The PDK used here is ASAP7 with modified .lib files: the timing, capacitance and power values were changed, while the .lef, .gds and wire RC files are unchanged. All results below are for the modified .lib, and differ from what the original PDK gives.

$ cat config.mk
export PLATFORM = asap7
export DESIGN_NAME = hpu_qualified_rx_fifo
export DESIGN_NICKNAME = d
export VERILOG_FILES = /design/src/rtl/hpu_qualified_rx_fifo_pkg.sv /design/src/rtl/hpu_qualified_rx_ram.sv /design/src/rtl/hpu_qualified_rx_fifo.sv
export SDC_FILE = /design/constraint.sdc
export NUM_CORES = 1
export LEC_CHECK = 0
export BC_NLDM_LIB_FILES = /design/modified/asap7sc7p5t_AO_RVT_FF_nldm_211120.lib /design/modified/asap7sc7p5t_INVBUF_RVT_FF_nldm_220122.lib /design/modified/asap7sc7p5t_OA_RVT_FF_nldm_211120.lib /design/modified/asap7sc7p5t_SIMPLE_RVT_FF_nldm_211120.lib /design/modified/asap7sc7p5t_SEQ_RVT_FF_nldm_220123.lib
export BUFFER_PORTS_ARGS = -buffer_cell BUFx2_ASAP7_75t_R
export CORE_MARGIN = 1
export CORE_UTILIZATION = 55
export CORNER = BC
export DETAILED_ROUTE_END_ITERATION = 6
export PLACE_DENSITY = 0.86
export SKIP_LAST_GASP = 1
export SYNTH_ARGS = -nofsm -noshare
export SYNTH_HDL_FRONTEND = slang
export SYNTH_HIERARCHICAL = 1
export SYNTH_MINIMUM_KEEP_SIZE = 0
export SYNTH_SLANG_ARGS = --single-unit
$ cat constraint.sdc
# times in ps, capacitances in fF
create_clock -name clk -period 190 [get_ports clk]
set_input_delay 38 -clock clk [delete_from_list [all_inputs] [get_ports clk]]
set_output_delay 38 -clock clk [all_outputs]
set_load 1 [all_outputs]
$ cat src/rtl/hpu_qualified_rx_fifo_pkg.sv
// Shared helpers for the qualified receive FIFO: elaboration-time sizing checks.
package hpu_qualified_rx_fifo_pkg;

  // Every word still in flight when stop is first seen must fit behind the stop threshold.
  function automatic bit rtt_fits(input int depth, input int rtt);
    return depth >= rtt + 2;
  endfunction

endpackage

$ cat src/rtl/hpu_qualified_rx_ram.sv
// DEPTH x DATA_WIDTH register array: one synchronous write port, one asynchronous read port.
module hpu_qualified_rx_ram
  import hpu_qualified_rx_fifo_pkg::*;
#(
  parameter int DATA_WIDTH = 32,
  parameter int DEPTH      = 8,
  parameter int AW         = (DEPTH > 1) ? $clog2(DEPTH) : 1
) (
  input  logic                  clk,
  input  logic                  we,
  input  logic [AW-1:0]         waddr,
  input  logic [DATA_WIDTH-1:0] wdata,
  input  logic [AW-1:0]         raddr,
  output logic [DATA_WIDTH-1:0] rdata
);

  logic [DATA_WIDTH-1:0] mem [DEPTH];

  always_ff @(posedge clk) begin
    if (we) mem[waddr] <= wdata;
  end

  assign rdata = mem[raddr];

endmodule

$ cat src/rtl/hpu_qualified_rx_fifo.sv
// Receive FIFO for a valid-only stream; raises a registered stop early enough that
// every word the producer may still send after seeing it lands without overflow.
module hpu_qualified_rx_fifo
  import hpu_qualified_rx_fifo_pkg::*;
#(
  parameter int DATA_WIDTH = 32,
  parameter int DEPTH      = 8,
  parameter int RTT        = 2,
  parameter int CNT_W      = $clog2(DEPTH + 1)
) (
  input  logic                  clk,
  input  logic                  s_rst_n,
  input  logic                  in_vld,
  input  logic [DATA_WIDTH-1:0] in_data,
  output logic                  out_stop,
  output logic                  out_vld,
  input  logic                  out_rdy,
  output logic [DATA_WIDTH-1:0] out_data,
  output logic [CNT_W-1:0]      occupancy,
  output logic                  error_ovf
);

  localparam int AW = (DEPTH > 1) ? $clog2(DEPTH) : 1;

  if (!rtt_fits(DEPTH, RTT)) begin : g_depth_check
    $error("hpu_qualified_rx_fifo: DEPTH must be at least RTT+2");
  end

  // Pointers wrap explicitly so DEPTH need not be a power of two.
  function automatic logic [AW-1:0] ptr_inc(input logic [AW-1:0] p);
    return (p == AW'(DEPTH - 1)) ? '0 : p + 1'b1;
  endfunction

  logic [AW-1:0]    wptr;
  logic [AW-1:0]    rptr;
  logic             full;
  logic             push;
  logic             pop;
  logic [CNT_W-1:0] occ_next;
  logic             stop_next;

  assign out_vld = (occupancy != '0);
  assign full    = (occupancy == CNT_W'(DEPTH));
  assign pop     = out_vld & out_rdy;
  // A pop in the same cycle frees the slot, so a full FIFO still accepts the push.
  assign push    = in_vld & (~full | pop);

  always_comb begin
    occ_next = occupancy;
    case ({push, pop})
      2'b10:   occ_next = occupancy + 1'b1;
      2'b01:   occ_next = occupancy - 1'b1;
      default: occ_next = occupancy;
    endcase
  end

  assign stop_next = (CNT_W'(DEPTH) - occ_next) <= CNT_W'(RTT);

  // Control state; storage contents are deliberately left unreset.
  always_ff @(posedge clk or negedge s_rst_n) begin
    if (!s_rst_n) begin
      wptr      <= '0;
      rptr      <= '0;
      occupancy <= '0;
      out_stop  <= 1'b1;
      error_ovf <= 1'b0;
    end else begin
      if (push) wptr <= ptr_inc(wptr);
      if (pop)  rptr <= ptr_inc(rptr);
      occupancy <= occ_next;
      out_stop  <= stop_next;
      if (in_vld & full & ~pop) error_ovf <= 1'b1;
    end
  end

  hpu_qualified_rx_ram #(
    .DATA_WIDTH (DATA_WIDTH),
    .DEPTH      (DEPTH),
    .AW         (AW)
  ) u_ram (
    .clk   (clk),
    .we    (push),
    .waddr (wptr),
    .wdata (in_data),
    .raddr (rptr),
    .rdata (out_data)
  );

endmodule
$ cat asap7_excerpts/config.mk
# Some lines of asap7/config.mk
# A value set with ?= is a default, which the design's own settings replace.
export DONT_USE_CELLS          = *x1p*_ASAP7* *xp*_ASAP7*
export DONT_USE_CELLS          += SDF* ICG*
export MIN_ROUTING_LAYER       ?= M2
export MIN_CLK_ROUTING_LAYER   ?= M4
export MAX_ROUTING_LAYER       ?= M7
$ cat asap7_excerpts/tech.lef
# Some lines of asap7/lef/asap7_tech_1x_201209.lef
LAYER M1
  TYPE ROUTING ;
  DIRECTION VERTICAL ;
  PITCH 0.036 ;
  WIDTH 0.018 ;
END M1
LAYER M2
  TYPE ROUTING ;
  DIRECTION HORIZONTAL ;
  WIDTH 0.018 ;
  PITCH 0.045 0.036 ;
END M2
LAYER M3
  TYPE ROUTING ;
  DIRECTION VERTICAL ;
  PITCH 0.036 ;
  WIDTH 0.018 ;
END M3
LAYER M4
  TYPE ROUTING ;
  DIRECTION HORIZONTAL ;
  PITCH 0.048 ;
  WIDTH 0.024 ;
END M4
LAYER M5
  TYPE ROUTING ;
  DIRECTION VERTICAL ;
  PITCH 0.048 ;
  WIDTH 0.024 ;
END M5
LAYER M6
  TYPE ROUTING ;
  DIRECTION HORIZONTAL ;
  PITCH 0.064 ;
  WIDTH 0.032 ;
END M6
LAYER M7
  TYPE ROUTING ;
  DIRECTION VERTICAL ;
  PITCH 0.064 ;
  WIDTH 0.032 ;
  TYPE ROUTING ;
  DIRECTION VERTICAL ;
END M7
# Some lines of asap7/lef/asap7sc7p5t_28_R_1x_220121a.lef
SITE asap7sc7p5t
  CLASS CORE ;
  SIZE 0.054 BY 0.270 ;
END asap7sc7p5t
$ cat asap7_excerpts/setRC.tcl
# Some lines of asap7/setRC.tcl
# Resistance in kohm and capacitance in fF, per um of wire. Final timing uses extracted values instead.
set_layer_rc -layer M2 -resistance 4.62311E-02 -capacitance 1.84542E-01
set_layer_rc -layer M3 -resistance 3.63251E-02 -capacitance 1.53955E-01
set_layer_rc -layer M4 -resistance 2.03083E-02 -capacitance 1.89434E-01
set_layer_rc -layer M5 -resistance 1.93005E-02 -capacitance 1.71593E-01
set_layer_rc -layer M6 -resistance 1.18619E-02 -capacitance 1.76146E-01
set_layer_rc -layer M7 -resistance 1.25311E-02 -capacitance 1.47030E-01
set_wire_rc -signal -resistance 3.23151E-02 -capacitance 1.73323E-01
set_wire_rc -clock -resistance 5.13971E-02 -capacitance 1.44549E-01
$ cat asap7_excerpts/modified/cells.lib
/* Modified .lib (not the original ASAP7 values) */
/* Excerpt of the modified library that the flow read. Cells: for some kinds of gate, the type with
   the most total area after synthesis (run 1). Some cells of the worst setup path after layout (run
   1) are included. Delay tables are given for some arcs of that path, cut to the rows and columns
   near its slews and loads. Further tables are examples, with their first few index points only.
   All files have the units and conditions of the first. Everything else is left out. */
/* /design/modified/asap7sc7p5t_AO_RVT_FF_nldm_211120.lib (modified) */
library (asap7sc7p5t_AO_RVT_FF_nldm_211120) {
  delay_model : table_lookup;
  capacitive_load_unit (1,ff);
  leakage_power_unit : "1pW";
  time_unit : "1ps";
  voltage_unit : "1V";
  input_threshold_pct_fall : 50;
  input_threshold_pct_rise : 50;
  nom_voltage : 0.77;
  output_threshold_pct_fall : 50;
  output_threshold_pct_rise : 50;
  slew_lower_threshold_pct_fall : 10;
  slew_lower_threshold_pct_rise : 10;
  slew_upper_threshold_pct_fall : 90;
  slew_upper_threshold_pct_rise : 90;
  lu_table_template (delay_template_7x7_x1) {
    variable_1 : input_net_transition;
    variable_2 : total_output_net_capacitance;
  }
  power_lut_template (power_template_7x7_x1) {
    variable_1 : input_transition_time;
    variable_2 : total_output_net_capacitance;
  }
  cell (AO21x1_ASAP7_75t_R) {
    area : 0.08748;
    leakage_power () {
      value : 82.8353;
    }
    pin (Y) {
      direction : output;
      function : "(A1 * A2) + (B)";
      timing () {
        related_pin : "A1";
        timing_sense : positive_unate;
        timing_type : combinational;
        cell_rise (delay_template_7x7_x1) {
          index_1 ("5, 10");
          index_2 ("0.72, 1.44");
          values ( \
            "7.99858, 9.47414", \
            "8.5681, 10.0461" \
          );
        }
      }
      internal_power () {
        related_pin : "B";
        when : "(!A1 * !A2)";
        rise_power (power_template_7x7_x1) {
          index_1 ("5, 10");
          index_2 ("0.72, 1.44");
          values ( \
            "0.0984048, 0.103034", \
            "0.0936798, 0.0974892" \
          );
        }
      }
    }
    pin (A1) {
      direction : input;
      capacitance : 0.651008;
    }
    pin (A2) {
      direction : input;
      capacitance : 0.665882;
    }
    pin (B) {
      direction : input;
      capacitance : 0.666186;
    }
  }
}
/* /design/modified/asap7sc7p5t_INVBUF_RVT_FF_nldm_220122.lib (modified) */
library (asap7sc7p5t_INVBUF_RVT_FF_nldm_211120) {
  lu_table_template (delay_template_7x7_x1) {
    variable_1 : input_net_transition;
    variable_2 : total_output_net_capacitance;
  }
  cell (BUFx2_ASAP7_75t_R) {
    area : 0.0729;
    leakage_power () {
      value : 86.1088;
    }
    pin (Y) {
      direction : output;
      function : "A";
    }
    pin (A) {
      direction : input;
      capacitance : 0.542419;
    }
  }
  cell (BUFx6f_ASAP7_75t_R) {
    area : 0.1458;
    pin (Y) {
      direction : output;
      function : "A";
      timing () {
        related_pin : "A";
        timing_sense : positive_unate;
        timing_type : combinational;
        cell_fall (delay_template_7x7_x1) {
          index_1 ("5, 10");
          index_2 ("11.52, 23.04, 46.08");
          values ( \
            "8.81854, 11.4926, 16.5773", \
            "9.75975, 12.4284, 17.5126" \
          );
        }
      }
    }
    pin (A) {
      direction : input;
      capacitance : 1.25317;
    }
  }
  cell (INVx1_ASAP7_75t_R) {
    area : 0.04374;
    leakage_power () {
      value : 29.6807;
    }
    pin (Y) {
      direction : output;
      function : "!A";
    }
    pin (A) {
      direction : input;
      capacitance : 0.540136;
    }
  }
  cell (INVx3_ASAP7_75t_R) {
    area : 0.0729;
    pin (Y) {
      direction : output;
      function : "!A";
      timing () {
        related_pin : "A";
        timing_sense : negative_unate;
        timing_type : combinational;
        cell_fall (delay_template_7x7_x1) {
          index_1 ("20, 40, 80");
          index_2 ("2.88, 5.76");
          values ( \
            "5.10696, 7.17303", \
            "6.43349, 9.21494", \
            "8.04518, 11.7696" \
          );
        }
      }
    }
    pin (A) {
      direction : input;
      capacitance : 1.54797;
    }
  }
}
/* /design/modified/asap7sc7p5t_OA_RVT_FF_nldm_211120.lib (modified) */
library (asap7sc7p5t_OA_RVT_FF_nldm_211120) {
  lu_table_template (delay_template_7x7_x1) {
    variable_1 : input_net_transition;
    variable_2 : total_output_net_capacitance;
  }
  cell (OA211x2_ASAP7_75t_R) {
    area : 0.11664;
    leakage_power () {
      value : 150.522;
    }
    pin (Y) {
      direction : output;
      function : "(A1 * B * C) + (A2 * B * C)";
      timing () {
        related_pin : "A2";
        timing_sense : positive_unate;
        timing_type : combinational;
        cell_fall (delay_template_7x7_x1) {
          index_1 ("5, 10, 20");
          index_2 ("1.44, 2.88");
          values ( \
            "17.5869, 19.7967", \
            "18.6104, 20.8114", \
            "21.0272, 23.2284" \
          );
        }
      }
    }
    pin (A1) {
      direction : input;
      capacitance : 0.438344;
    }
    pin (A2) {
      direction : input;
      capacitance : 0.462039;
    }
    pin (B) {
      direction : input;
      capacitance : 0.353984;
    }
    pin (C) {
      direction : input;
      capacitance : 0.362281;
    }
  }
}
/* /design/modified/asap7sc7p5t_SIMPLE_RVT_FF_nldm_211120.lib (modified) */
library (asap7sc7p5t_SIMPLE_RVT_FF_nldm_250407) {
  lu_table_template (delay_template_7x7) {
    variable_1 : input_net_transition;
    variable_2 : total_output_net_capacitance;
  }
  power_lut_template (power_template_7x7) {
    variable_1 : input_transition_time;
    variable_2 : total_output_net_capacitance;
  }
  cell (AND4x1_ASAP7_75t_R) {
    area : 0.10206;
    cell_leakage_power : 60.2405;
    leakage_power () {
      value : 60.2405;
    }
    pin (Y) {
      direction : output;
      function : "(A * B * C * D)";
      timing () {
        related_pin : "A";
        timing_sense : positive_unate;
        timing_type : combinational;
        cell_rise (delay_template_7x7) {
          index_1 ("5, 10, 20");
          index_2 ("0.72, 1.44, 2.88");
          values ( \
            "11.4206, 13.1518, 16.0578", \
            "12.1151, 13.8455, 16.7443", \
            "13.6699, 15.3924, 18.2824" \
          );
        }
      }
    }
    pin (A) {
      direction : input;
      capacitance : 0.578679;
    }
    pin (B) {
      direction : input;
      capacitance : 0.540196;
    }
    pin (C) {
      direction : input;
      capacitance : 0.538658;
    }
    pin (D) {
      direction : input;
      capacitance : 0.554449;
    }
  }
  cell (FAx1_ASAP7_75t_R) {
    area : 0.20412;
    cell_leakage_power : 107.618;
    leakage_power () {
      value : 107.618;
    }
    pin (CON) {
      direction : output;
      function : "(!A * !B) + (!A * !CI) + (!B * !CI)";
      timing () {
        related_pin : "A";
        timing_sense : negative_unate;
        timing_type : combinational;
        cell_rise (delay_template_7x7) {
          index_1 ("5, 10, 20");
          index_2 ("0.72, 1.44, 2.88");
          values ( \
            "14.1866, 18.0043, 25.5557", \
            "15.5544, 19.3849, 26.9588", \
            "18.0566, 21.8869, 29.4799" \
          );
        }
      }
    }
    pin (SN) {
      direction : output;
      function : "(A * B * !CI) + (A * !B * CI) + (!A * B * CI) + (!A * !B * !CI)";
    }
    pin (A) {
      direction : input;
      capacitance : 1.94112;
    }
    pin (B) {
      direction : input;
      capacitance : 2.12988;
    }
    pin (CI) {
      direction : input;
      capacitance : 1.56873;
    }
  }
  cell (NAND2x1_ASAP7_75t_R) {
    area : 0.08748;
    cell_leakage_power : 97.8506;
    leakage_power () {
      value : 97.8506;
    }
    pin (Y) {
      direction : output;
      function : "(!A) + (!B)";
      timing () {
        related_pin : "A";
        timing_sense : negative_unate;
        timing_type : combinational;
        cell_rise (delay_template_7x7) {
          index_1 ("5, 10");
          index_2 ("0.72, 1.44, 2.88");
          values ( \
            "5.27336, 6.6349, 9.28152", \
            "6.38791, 7.75758, 10.4222" \
          );
        }
      }
    }
    pin (A) {
      direction : input;
      capacitance : 1.24083;
    }
    pin (B) {
      direction : input;
      capacitance : 1.24263;
    }
  }
  cell (NOR2x1_ASAP7_75t_R) {
    area : 0.08748;
    cell_leakage_power : 34.4047;
    leakage_power () {
      value : 34.4047;
    }
    pin (Y) {
      direction : output;
      function : "(!A * !B)";
      timing () {
        related_pin : "A";
        timing_sense : negative_unate;
        timing_type : combinational;
        cell_rise (delay_template_7x7) {
          index_1 ("5, 10, 20");
          index_2 ("0.72, 1.44");
          values ( \
            "4.11866, 5.26536", \
            "4.85846, 6.04176", \
            "5.81156, 7.22238" \
          );
        }
      }
      internal_power () {
        related_pin : "B";
        rise_power (power_template_7x7) {
          index_1 ("5, 10, 20");
          index_2 ("0.72, 1.44");
          values ( \
            "0.378805, 0.387559", \
            "0.369072, 0.376332", \
            "0.367352, 0.371036" \
          );
        }
      }
    }
    pin (A) {
      direction : input;
      capacitance : 1.1766;
    }
    pin (B) {
      direction : input;
      capacitance : 1.19253;
    }
  }
  cell (OR4x1_ASAP7_75t_R) {
    area : 0.10206;
    cell_leakage_power : 73.7533;
    leakage_power () {
      value : 73.7533;
    }
    pin (Y) {
      direction : output;
      function : "(A) + (B) + (C) + (D)";
      timing () {
        related_pin : "D";
        timing_sense : positive_unate;
        timing_type : combinational;
        cell_fall (delay_template_7x7) {
          index_1 ("5, 10");
          index_2 ("1.44, 2.88");
          values ( \
            "15.5953, 18.1842", \
            "16.0314, 18.6175" \
          );
        }
      }
    }
    pin (A) {
      direction : input;
      capacitance : 0.624084;
    }
    pin (B) {
      direction : input;
      capacitance : 0.582963;
    }
    pin (C) {
      direction : input;
      capacitance : 0.581717;
    }
    pin (D) {
      direction : input;
      capacitance : 0.598921;
    }
  }
  cell (TIEHIx1_ASAP7_75t_R) {
    area : 0.04374;
    cell_leakage_power : 1.03782;
    leakage_power () {
      value : 1.03782;
    }
    pin (H) {
      direction : output;
      function : "1";
    }
  }
  cell (XNOR2x2_ASAP7_75t_R) {
    area : 0.16038;
    cell_leakage_power : 145.103;
    leakage_power () {
      value : 145.103;
    }
    pin (Y) {
      direction : output;
      function : "(A * B) + (!A * !B)";
      timing () {
        related_pin : "A";
        timing_sense : non_unate;
        timing_type : combinational;
        cell_rise (delay_template_7x7) {
          index_1 ("5, 10, 20");
          index_2 ("1.44, 2.88");
          values ( \
            "16.1735, 17.9421", \
            "17.0747, 18.8475", \
            "18.6521, 20.4226" \
          );
        }
      }
    }
    pin (A) {
      direction : input;
      capacitance : 1.13635;
    }
    pin (B) {
      direction : input;
      capacitance : 1.06506;
    }
  }
}
/* /design/modified/asap7sc7p5t_SEQ_RVT_FF_nldm_220123.lib (modified) */
library (asap7sc7p5t_SEQ_RVT_FF_nldm_220123) {
  lu_table_template (delay_template_7x7) {
    variable_1 : input_net_transition;
    variable_2 : total_output_net_capacitance;
  }
  power_lut_template (passive_power_template_7x1) {
    variable_1 : input_transition_time;
  }
  cell (DFFASRHQNx1_ASAP7_75t_R) {
    area : 0.37908;
    pin (QN) {
      direction : output;
      function : "IQN";
      timing () {
        related_pin : "CLK";
        timing_sense : non_unate;
        timing_type : rising_edge;
        cell_rise (delay_template_7x7) {
          index_1 ("5, 10");
          index_2 ("1.44, 2.88");
          values ( \
            "38.452, 43.9901", \
            "39.9009, 45.4417" \
          );
        }
      }
    }
    pin (CLK) {
      direction : input;
      capacitance : 0.437742;
    }
    pin (D) {
      direction : input;
      capacitance : 0.542383;
    }
    pin (RESETN) {
      direction : input;
      capacitance : 0.698531;
    }
    pin (SETN) {
      direction : input;
      capacitance : 1.01308;
    }
    ff (IQN,IQNN) {
      clear : "!SETN";
      clocked_on : "CLK";
      next_state : "!D";
      preset : "!RESETN";
    }
  }
  cell (DFFHQNx1_ASAP7_75t_R) {
    area : 0.2916;
    leakage_power () {
      value : 185.359;
    }
    pin (QN) {
      direction : output;
      function : "IQN";
    }
    pin (CLK) {
      direction : input;
      capacitance : 0.454149;
      internal_power () {
        when : "(!D * !QN)";
        fall_power (passive_power_template_7x1) {
          index_1 ("5, 10");
          values ( \
            "0.518256, 0.514073" \
          );
        }
      }
    }
    pin (D) {
      direction : input;
      capacitance : 0.540574;
    }
    ff (IQN,IQNN) {
      clocked_on : "CLK";
      next_state : "!D";
    }
  }
}
The following results are with the modified .lib, not the original.
# Word-level counts from Yosys, hierarchy flattened
# Memory sizes are Yosys's and may differ from the RTL's.
# Index checks and enable logic that the tools add are counted.
# totals
regBits	12
wordCells	30
mem_count	1
mem_bits_rw	256
inputBits	36
output_inout_bits	39
# memory_table
name	words	word_bits	rd	rd_clocked_by_memory_dff	write_ports	line_no	text
u_ram.mem	8	32	1	0	1	hpu_qualified_rx_ram.sv:17	logic [DATA_WIDTH-1:0] mem [DEPTH];
# classes
add_sub_neg	5
n_bitwise	7
eq_ne	5
reduce_logical	1
order_cmp	1
mux	5
# op_table
op	n
case mux 4 bit (2 select lines)	1
adder 3 x 1 -> 3 bit (second input constant)	2
== test 3 bit (second input constant)	2
2-to-1 mux 3 bit	2
adder 4 x 1 -> 4 bit (second input constant)	1
AND 1 bit	4
== test 4 bit (second input constant)	1
less-or-equal comparator 4 x 2 -> 1 bit (second input constant)	1
nonzero test 4 bit	1
subtractor 4 x 1 -> 4 bit (second input constant)	1
subtractor 4 bit (first input constant)	1
== test 2 x 1 -> 1 bit (second input constant)	1
== test 2 bit (second input constant)	1
2-to-1 mux 1 bit	2
inverter 1 bit	2
OR 1 bit	1

# Depth between registers and ports, before layout
# Gate-level depths: netlist (run 1).
# depth
ltp_word	8
depth_mapped	11
ltp_nobuf	10

# Cells and area by module
# Netlist (run 1), hierarchy kept.
# by_module_without_submodules
mod	instances	cells_per_inst	area_each_um2	seq_area_each_um2
hpu_qualified_rx_ram	1	1331	168.370	74.650
hpu_qualified_rx_fifo	1	85	11.270	4.549

# Least setup slack after synthesis (run 1)
# OpenSTA, ideal clock, no wires.
# synth_path
path_type	register to register
from	register occupancy[0]
to	register out_stop
arrival_ps	178.7
period_less_slack_ps	183.4
stages_incl_launch_ff	8
setup_ps	4.7
path_slack_ps	6.6
required_ps	185.3
n_path_buf	0
cell_sequence	DFFASRHQNx1 AND4x2 OR3x4 INVx5 FAx1 OA211x2 OA21x2 AO32x1
# synth_between
elab_chain_cells	8
elab_cells_between_ends	13
classes_between	add/sub: 3; order compare: 1; eq/ne: 3; mux: 1; bitwise: 4; reduce/logical: 1
# synth_lines
element	line_no	text
start: declaration	hpu_qualified_rx_fifo.sv:19	output logic [CNT_W-1:0] occupancy,
start signal: assignment	hpu_qualified_rx_fifo.sv:70	occupancy <= occ_next;
nonzero test 4 bit or == test 4 bit (tied branches)	hpu_qualified_rx_fifo.sv:42, hpu_qualified_rx_fifo.sv:43	
AND 1 bit or inverter 1 bit (tied branches)	hpu_qualified_rx_fifo.sv:44, hpu_qualified_rx_fifo.sv:46	
OR 1 bit	hpu_qualified_rx_fifo.sv:46	assign push = in_vld & (~full | pop);
AND 1 bit	hpu_qualified_rx_fifo.sv:46	
== test 2 x 1 -> 1 bit or == test 2 bit (tied branches)	hpu_qualified_rx_fifo.sv:50	case ({push, pop})
case mux 4 bit (2 select lines) (*)	hpu_qualified_rx_fifo.sv:50	
subtractor 4 bit (*)	hpu_qualified_rx_fifo.sv:57	assign stop_next = (CNT_W'(DEPTH) - occ_next) <= CNT_W'(RTT);
less-or-equal comparator 4 x 2 -> 1 bit (*)	hpu_qualified_rx_fifo.sv:57	
named net stop_next	hpu_qualified_rx_fifo.sv:40	logic stop_next;
end signal: assignment	hpu_qualified_rx_fifo.sv:71	out_stop <= stop_next;
end: declaration	hpu_qualified_rx_fifo.sv:15	output logic out_stop,
# Mark *: on every way through the listed nets, which the timed path passes. The rest lies on a longest branch.
# A chain may end at the register's enable or synchronous reset.

# Final worst setup path (run 1)
# layout_path
from	register rptr[0]
to	output port out_data[0]
# layout_between
elab_chain_cells	1
# layout_lines
element	line_no	text
start: declaration	hpu_qualified_rx_fifo.sv:35	logic [AW-1:0] rptr;
start signal: assignment	hpu_qualified_rx_fifo.sv:69	if (pop) rptr <= ptr_inc(rptr);
memory (8 x 32 bit)	-	
end: declaration	hpu_qualified_rx_fifo.sv:18	output logic [DATA_WIDTH-1:0] out_data,
# No other way between the ends.

# The excerpt's cells in the synthesized netlist (run 1)
# synth_cells_by_type
cell	n	area_um2
DFFHQNx1	256	74.650
NOR2x1	229	20.033
AO21x1	228	19.945
OA211x2	130	15.163
NAND2x1	163	14.259
BUFx2	93	6.780
INVx1	148	6.474
DFFASRHQNx1	12	4.549
OR4x1	33	3.368
AND4x1	9	0.919
XNOR2x2	5	0.802
BUFx6f	5	0.729
FAx1	1	0.204
INVx3	1	0.073
TIEHIx1	1	0.044
other types (15)	102	11.649
total	1416	179.640

# Cell delays on the worst setup path of the routed design (run 1)
# Loads are pin plus wire capacitance. Wire resistance can move a delay away from a plain table lookup.
# layout_path_start
path_type	register to output
launch_clk_at_ps	38.3
# layout_arcs
cell	arc	edge_in_out	wire_delay_in_ps	in_slew_ps	fanout	load_fF	cell_delay_ps	out_arrival_ps
DFFASRHQNx1	CLK to QN	rise to rise	0.0	6.1	2	2.28	41.9	80.2
INVx3	A to Y	rise to fall	0.1	22.7	2	3.91	5.9	86.3
BUFx6f	A to Y	fall to fall	0.2	7.8	9	15.07	7.3	93.8
BUFx4	A to Y	fall to fall	6.6	22.6	21	13.49	17.0	117.4
OA211x2	A2 to Y	fall to fall	2.5	15.6	1	0.91	19.1	139.1
OR4x1	D to Y	fall to fall	0.1	7.7	1	2.41	17.3	156.5
BUFx2	A to Y	fall to fall	0.6	10.9	1	1.19	8.2	165.2
# layout_path_end
arrival_ps	165.3
required_ps	152.0
path_slack_ps	-13.3

The following results are with the modified .lib, not the original.
==> reports/metrics.yaml, run 1 <==
antenna_left: 0
worst-path-stages: 6
wl_m4_um: 341
p_seq_share_pct: 34.4
numPortBuffers: 74
skew_ps: 3.04
worstSetupPathType: "reg2out"
synth_cell_types: 30
p_clk_share_pct: 16.0
finalCritPeriodShare_pct: 107
boundaryPins: 75
p_leak_uw: 0.141
path_cells: "INVx3 > BUFx6f > BUFx4 > OA211x2 > OR4x1 > BUFx2"
cap_violations: 0
rows: 66
wirelength_m2_um: 1350
grt_start_max_net_pins: 65
drv_slew: 0
start_util_pct: 55.9
grt_usage_pct: 9.97
grt_overflow: 0
dr.pass1.iters: 4
timing.rr.start: "occupancy[0]"
area_delta_synth_final_pct: 10.6
p_int_uw: 7100
htree_levels: 1
fin_ws_ps: -13.3
worstPathMaxFanout: 21
core_sq_um: 321
routedWlPerCell_um: 2.09
rrSetupSlack_ps: 18
n_antenna_cell: 0
cp-start-kind: "register"
hold_ws_ps: 5.62
hp-class: "in2async"
seq_area_frac_synth_pct: 44.1
syn_avg_cell_area_sq_um: 0.127
drc: 0
yosys_register_bits: 268
max-slew-margin-rel_pct: 73.9
syn_inst: 1416
numCtsBuffers: 30
min_period_ps: 203
grt_pass1_vias: 11028
clockBufferDepth: 3
die_w_um: 20.1
clockRootBuffer: "BUFx4"
setup_tns_ps: -310
final_common_cell: "DFFHQNx1"
gp_congestion: 0.545
fillers: 1555
post-dp-hpwl_um: 2040
cpPeakStageDelay_ps: 42
cp_slowest_cell: "DFFASRHQNx1"
layout_common_cells: "DFFHQNx1, AO21x1, NOR2x1"
drive_gt1_share_pct: 26.7
finalSetupViolCount: 32
grt_setup_unrepaired: "yes"
max_freq_ghz: 4.92
tightest_slew_ps: 83.4
hold_violations: 0
worstPathArrival_ps: 165
die_y_um: 20.1
drt-total-wl_um: 3450
die-area_sq_um: 403
pwr-share-comb_pct: 49.6
clk_latency_ps: 39
crit_family: "flip-flops"
routed_via_density: 7.32
nets: 1533
cts_tree: "done"
wl_m3_um: 1690
endpoint_kind: "primary output"
p_sw_uw: 4150
reg2regPathDepth: 9
required_ps: 152
vias: 12086
r2r-end: "u_ram/mem[2][14]"
syn-cell-area_sq_um: 180
yosys_warnings: 33
cts_sinks: 268
power.density_nw_per_um2: 56600
grt_pass1_wl_um: 5380
violations: "negative setup slack"
switching_share_pct: 36.9
clk_pin_slew_worst_paths_ps: 6
first_iter_violations: 311
worst-path-buf-inv: 4
outcome: "complete, but fails checks"
max-vdd-ir-drop_mv: 12.4
==> state kept, by name, indices dropped and copies added (netlist names) <==
signal	count
u_ram/mem	256
occupancy	4
rptr	3
wptr	3
error_ovf	1
out_stop	1
==> power by group through the flow <==
stage	combinational, uW	clock (uW)	sequential [uW]
floorplan	4310	0	3810
global placement	4830	0	3860
detailed placement	4890	0	3880
CTS	5320	1800	3870
global route	5840	1880	3930
finish	5590	1800	3870
==> metrics by stage <==
| step | cell area (sq um) | power (uW) | cells | utilization, % | worst slack [ps] |
|---|---|---|---|---|---|
| finish | 199 | 11300 | 1651 | 61.8 | -13.3 |
| floorplan | 180 | 8120 | 1427 | - | 6.62 |
| CTS | 196 | 11000 | 1639 | 61.0 | -7.70 |
| global placement | 183 | 8690 | 1557 | 57.0 | 19.2 |
| global route | 199 | 11600 | 1651 | 61.8 | -16.3 |
| detailed placement | 183 | 8760 | 1557 | 57.0 | 15.8 |
==> logic make-up (layout without fill, tap and decap cells) <==
group | count (synthesis) | after routing | share of synthesized area, %
compound gates | 399 | 399 | 21.9
xor+xnor | 5 | 5 | 0.446
fa+ha+maj | 1 | 1 | 0.114
buf+inv | 283 | 372 | 10.6
flops | 268 | 268 | 44.1
other cells | 1 | 12 | 0.0243
simple gates | 459 | 462 | 22.8
==> synth_stat cells <==
| master | instances | area [sq um] |
|---|---|---|
| AND2x2 | 5 | 0.437 |
| AND3x1 | 10 | 0.875 |
| AND4x1 | 9 | 0.919 |
| AND4x2 | 1 | 0.117 |
| AO21x1 | 228 | 19.9 |
| AO32x1 | 1 | 0.117 |
| AOI21x1 | 1 | 0.117 |
| BUFx12f | 11 | 2.89 |
| BUFx2 | 93 | 6.78 |
| BUFx3 | 23 | 2.01 |
| BUFx6f | 5 | 0.729 |
| DFFASRHQNx1 | 12 | 4.55 |
| DFFHQNx1 | 256 | 74.6 |
| FAx1 | 1 | 0.204 |
| INVx1 | 148 | 6.47 |
| INVx2 | 1 | 0.0583 |
| INVx3 | 1 | 0.0729 |
| INVx5 | 1 | 0.102 |
| NAND2x1 | 163 | 14.3 |
| NOR2x1 | 229 | 20.0 |
| OA211x2 | 130 | 15.2 |
| OA21x2 | 36 | 3.67 |
| OAI21x1 | 3 | 0.350 |
| OR2x2 | 2 | 0.175 |
| OR3x1 | 4 | 0.350 |
| OR3x4 | 2 | 0.262 |
| OR4x1 | 33 | 3.37 |
| OR5x1 | 1 | 0.117 |
| TIEHIx1 | 1 | 0.0437 |
| XNOR2x2 | 5 | 0.802 |
==> area by class of cell <==
type,instances,area (sq um),area share [%]
multi-input cells,867,82.0,41.3
flip-flops and latches,268,79.2,39.8
repair buffers,166,18.1,9.13
clock buffers,45,7.76,3.90
inverters,151,6.77,3.40
well taps,132,3.85,1.94
tie cells,12,0.525,0.264
clock inverters,10,0.481,0.242
==> worst register-to-register path, stage by stage, from the launching register on <==
cell and delay (ps):
DFFASRHQNx1 38, BUFx3 10, AND2x2 11, NAND2x1 8, OAI21x1 7, INVx1 14
AND4x1 20, BUFx24 11, NOR2x1 35, AO21x1 11
==> routing by layer <==
metal | part of all wire, % | track usage, % | vias up
M7 | 0 | 0 | -
M6 | 0 | 0 | 0
M5 | 2.2 | 1.75 | 2
M4 | 9.9 | 2.21 | 90
M3 | 49 | 20.6 | 739
M2 | 39 | 23.7 | 6485
M1 | - | - | 4770
==> repair_timing <==
item,4_1_cts,5_1_grt
resized for setup,40,28
setup buffers,14,4
cloned,10,8
pin swaps,8,15
endpoints found under the hold margin,12,0
hold buffers,4,0
setup endpoints to repair,32,32
==> worst max-delay path by stage <==
stage	startpoint	end	slack, ps
after floorplan	occupancy[0]	out_stop	7
after global placement	out_rdy	out_stop	19
after detailed placement	out_rdy	out_stop	16
after CTS	rptr[0]	out_data[10]	-8
after global routing	rptr[0]	out_data[12]	-16
final	rptr[0]	out_data[0]	-13
(Power assumes the default switching activity.)
==> inputs of run 2 (changes only) <==
CELL_PAD_IN_SITES_DETAIL_PLACEMENT = 1   (was not set)
CELL_PAD_IN_SITES_GLOBAL_PLACEMENT = 2   (was not set)
CORE_UTILIZATION = 37   (was 55)
GPL_TIMING_DRIVEN = 1   (was not set)
clock period = 182 ps   (was 190 ps; I/O delays follow)
The following results are with the modified .lib, not the original.
==> run 2 against run 1 <==
Effect of this change:
- the run still ends with negative setup slack unresolved
- register-to-register slack got worse by 8 ps
- total power rose by 6.3%
- clock power up 3%
- via count fell by 3.5%
- design area grew 1.0%
- utilization down 20 points
- critical path type unchanged
- largest power group unchanged
==> reports/metrics.yaml, run 2 (synthesis results as in run 1) <==
cp_slowest_cell: "DFFASRHQNx1"
worstPathArrival_ps: 166
area_delta_synth_final_pct: 11.8
nets: 1519
switching_share_pct: 36.9
n_antenna_cell: 0
largest_register: "u_ram/mem"
numCtsBuffers: 16
r2r-end: "u_ram/mem[6][3]"
top_regs: "u_ram/mem (256), occupancy (4)"
max-vdd-ir-drop_mv: 25.0
core_sq_um: 481
min_period_ps: 203
cts_sinks: 268
cts_tree: "done"
worstPathMaxFanout: 9
rrSetupSlack_ps: 10
hp-class: "in2async"
grt_start_max_net_pins: 38
seq_area_sq_um: 79.2
routedWlPerCell_um: 2.29
clockBufferDepth: 3
p_clk_share_pct: 15.5
first_iter_violations: 256
pwr-share-comb_pct: 51.0
die_w_um: 24.0
rows: 81
die-area_sq_um: 578
hold_ws_ps: 4.25
cpMostUsedCell: "BUFx12f"
violations: "negative setup slack"
drive_gt1_share_pct: 26.0
vias: 11663
cp-start-kind: "register"
final_area_sq_um: 201
drc: 0
finalCritPeriodShare_pct: 111
drv_slew: 0
numPortBuffers: 74
path_cells: "INVx3 > BUFx12f > BUFx12f > BUFx12f > NAND2x1 > OA211x2 > OR4x1 > BUFx3"
start_util_pct: 37.4
cpPeakStageDelay_ps: 44
finalPower_uw: 12000
endpoint_kind: "primary output"
place_area_sq_um: 185
routed_via_density: 7.05
clk_latency_ps: 35
tightest_slew_ps: 66.1
cap_violations: 0
multi_input_area_sq_um: 81.5
max_freq_ghz: 4.94
grt_pass1_wl_um: 5810
outcome: "complete, but fails checks"
final_common_cell: "DFFHQNx1"
crit_end: "out_data[18]"
finalSetupViolCount: 32
worstSetupStartpoint: "rptr[0]"
grt_setup_unrepaired: "yes"
largest_reg_flops: 256
dr.pass1.iters: 4
p_sw_uw: 4420
timing.rr.start: "occupancy[1]"
grt_usage_pct: 7.66
layout_common_cells: "DFFHQNx1, AO21x1, NOR2x1"
clockRootBuffer: "BUFx8"
post-dp-hpwl_um: 2280
boundaryPins: 75
grt_overflow: 0
required_ps: 146
reg2regPathDepth: 10
drt-total-wl_um: 3790
gp_congestion: 0.518
htree_levels: 1
max-slew-margin-rel_pct: 79.3
fin_ws_ps: -20.6
grt_pass1_vias: 11105
antenna_left: 0
hold_violations: 0
p_int_uw: 7550
power.density_nw_per_um2: 59600
fillers: 2884
worstSetupPathType: "reg2out"
p_seq_share_pct: 33.6
clk_pin_slew_worst_paths_ps: 11
skew_ps: 4.91
die_y_um: 24.0
p_leak_uw: 0.143
pre_cts_slack_ps: 9.57
setup_tns_ps: -487
## run 2: metrics by stage
stage	std cells	utilization, %
3_3_place_gp	1585	38.4
6_report	1654	41.8
3_5_place_dp	1585	38.4
5_1_grt	1654	41.8
2_1_floorplan	1427	-
4_1_cts	1643	41.4
## run 2: critical path: cells and delay by family, from the launching register on
family | cells | cell delay, ps
AO/OA/AOI/OAI | 1 | 20
AND/OR/NAND/NOR | 2 | 17
buffers and inverters | 5 | 37
flip-flops | 1 | 44
## run 2: worst min path at each step
stage	start	to	slack [ps]	cells past startpoint
floorplan	s_rst_n	out_stop	12	0
global placement	error_ovf	error_ovf	36	2
detailed placement	error_ovf	error_ovf	36	2
CTS	s_rst_n	occupancy[1]	4	3
global route	s_rst_n	occupancy[3]	1	3
finish	s_rst_n	occupancy[1]	4	3
## run 2: power groups by stage
stage               Combinational [uW]  Sequential [uW]  Clock, uW
finish                            6100             4020       1850
global route                      6430             4080       1930
CTS                               5970             4030       1880
detailed placement                5270             4050          0
global placement                  5220             4030          0
floorplan                         4500             3980          0
## run 2: timing repair
item                       4_1_cts  5_1_grt
setup endpoints to repair       32       34
pin swaps                       55       30
gates resized for setup         79       25
hold buffers                     3        0
hold endpoints to repair        12        0
cloned                          18        6
setup buffers                    9        6
## run 2: per-layer routing
layer,part of all wire [%],wire length (um),global-route usage (%),vias to the layer above
M6,0.053,2,0,0
M4,5.5,208,1.42,58
M2,45,1690,18.8,6528
M1,-,-,-,4727
M5,2.4,90,1.44,2
M7,0,0,0,-
M3,47,1800,15.5,348
## run 2: cell type report
type                            instances  area share [%]
Multi-Input combinational cell        865            40.6
Clock inverter                          4           0.472
Tie cell                               12           0.261
Sequential cell                       268            39.4
Inverter                              151            3.38
Clock buffer                           24            3.28
Tap cell                              162            2.35
Timing Repair Buffer                  168            10.2
==> inputs of run 3 (changes only) <==
RECOVER_POWER = 100   (was not set)
REMOVE_ABC_BUFFERS = 1   (was not set)
The following results are with the modified .lib, not the original.
==> run 3 against run 2 <==
Effect of this change:
- the flow still finishes with violations (negative setup slack)
- total power is 1.1% lower
- register-to-register slack worse by 10 ps
- clock skew is 1.8 ps lower
- sequential power hardly changed
- sequential cell count stayed put
- hold slack better by 3.8 ps
- die area stayed put
- cell count stayed put
- worst setup slack better by 6.1 ps
- via count hardly changed
- critical path depth stayed put
- clock power is 4% lower
- critical path type unchanged
- critical endpoint is now out_data[4]
==> reports/metrics.yaml, run 3 (synthesis results as in run 1) <==
outcome: "complete, but fails checks"
violations: "negative setup slack"
drc: 0
grt_start_max_net_pins: 51
clockRootBuffer: "BUFx8"
drive_gt1_share_pct: 26.4
min_period_ps: 196
largest_reg_flops: 256
p_int_uw: 7410
path_cells: "BUFx3 > INVx6 > BUFx6f > BUFx12f > NAND2x1 > OA211x2 > OR4x1 > BUFx3"
numPortBuffers: 74
power.density_nw_per_um2: 59600
final_area_sq_um: 199
cp_slowest_cell: "DFFASRHQNx1"
place_area_sq_um: 184
cts_sinks: 268
routedWlPerCell_um: 2.32
die_w_um: 24.0
cts_tree: "done"
layout_common_cells: "DFFHQNx1, AO21x1, NOR2x1"
final_cells: 1654
p_clk_share_pct: 15.0
largest_register: "u_ram/mem"
hold_ws_ps: 8.03
cpMostUsedCell: "BUFx3"
required_ps: 146
max-slew-margin-rel_pct: 73.0
vias: 11653
hp-class: "in2async"
numCtsBuffers: 16
die-area_sq_um: 578
worstPathArrival_ps: 160
boundaryPins: 75
start_util_pct: 37.4
area_delta_synth_final_pct: 10.6
routed_via_density: 7.05
n_antenna_cell: 0
gp_congestion: 0.527
finalCritPeriodShare_pct: 108
pwr-share-comb_pct: 50.9
die_y_um: 24.0
clk_latency_ps: 34
nets: 1520
top_regs: "u_ram/mem (256), occupancy (4)"
tightest_slew_ps: 86.4
clockBufferDepth: 3
dr.pass1.iters: 4
cpPeakStageDelay_ps: 39
finalSetupViolCount: 32
worstSetupPathType: "reg2out"
final_common_cell: "DFFHQNx1"
cp-start-kind: "register"
drv_slew: 0
worstPathMaxFanout: 8
dp.cells: 1581
fillers: 2854
htree_levels: 1
endpoint_kind: "primary output"
max_freq_ghz: 5.09
cap_violations: 0
rows: 81
hold_violations: 0
p_leak_uw: 0.140
max-vdd-ir-drop_mv: 22.1
core_sq_um: 481
p_sw_uw: 4430
grt_setup_unrepaired: "yes"
pre_cts_slack_ps: 14.8
fin_ws_ps: -14.4
antenna_left: 0
clk_pin_slew_worst_paths_ps: 7
skew_ps: 3.10
grt_usage_pct: 7.70
switching_share_pct: 37.4
grt_pass1_vias: 11173
setup_tns_ps: -364
drt-total-wl_um: 3840
grt_overflow: 0
grt_pass1_wl_um: 5860
post-dp-hpwl_um: 2240
p_seq_share_pct: 34.1
first_iter_violations: 368
==> run 3: timing repair <==
action | in CTS | in global routing
pin swaps | 21 | 58
cloned | 14 | 7
resized for setup | 82 | 34
setup buffers | 19 | 3
hold buffers | 2 | 1
hold endpoints to repair | 12 | 2
setup endpoints to repair | 32 | 32
==> run 3: per-stage QoR <==
step,utilization (%),total power [uW]
after global placement,38.3,9220
after CTS,41.1,11700
after floorplan,-,7720
final,41.3,11800
after global routing,41.3,12300
after detailed placement,38.3,9280
==> run 3: power groups by stage <==
stage,combinational (uW),sequential (uW),clock [uW]
after floorplan,3730,3990,0
after global placement,5190,4030,0
after detailed placement,5240,4040,0
after CTS,5910,4030,1800
after global routing,6350,4100,1860
final,6020,4040,1780
==> run 3: layer usage <==
layer  GRT usage [%]  up-vias  wire length (um)
M1                 -     4728                 -
M2              18.8     6474              1700
M3              15.7      382              1830
M4              1.60       69               234
M5              1.33        0                74
M6                 0        0                 0
M7                 0        -                 0
==> run 3: layout make-up <==
type	count	area [sq um]	area share [%]
Multi-Input combinational cell	865	82.2	41.4
Tap cell	162	4.72	2.38
Timing Repair inverter	1	0.0583	0.0294
Timing Repair Buffer	168	18.2	9.17
Inverter	151	6.77	3.41
Sequential cell	268	79.2	39.9
Clock inverter	5	0.729	0.367
Tie cell	12	0.525	0.264
Clock buffer	22	6.24	3.14
==> run 3: critical path, delay by kind of cell, from the launching register on <==
kind | cells | cell delay [ps]
flops | 1 | 39
compound gates | 1 | 20
buf+inv | 5 | 37
simple gates | 2 | 19
==> run 3: final timing paths <==
check | cells after the start | endpoint | slack (ps) | startpoint
worst max-delay path | 8 | out_data[4] | -14 | rptr[0]
worst min-delay path | 3 | rptr[0] | 8 | s_rst_n
worst max register to register | 10 | u_ram/mem[2][1] | 0.04 | occupancy[0]
worst min register to register | 2 | error_ovf | 36 | error_ovf
max in group asynchronous | 3 | out_stop | 152 | s_rst_n
min in group clk | 2 | u_ram/mem[7][27] | 9 | in_data[27]
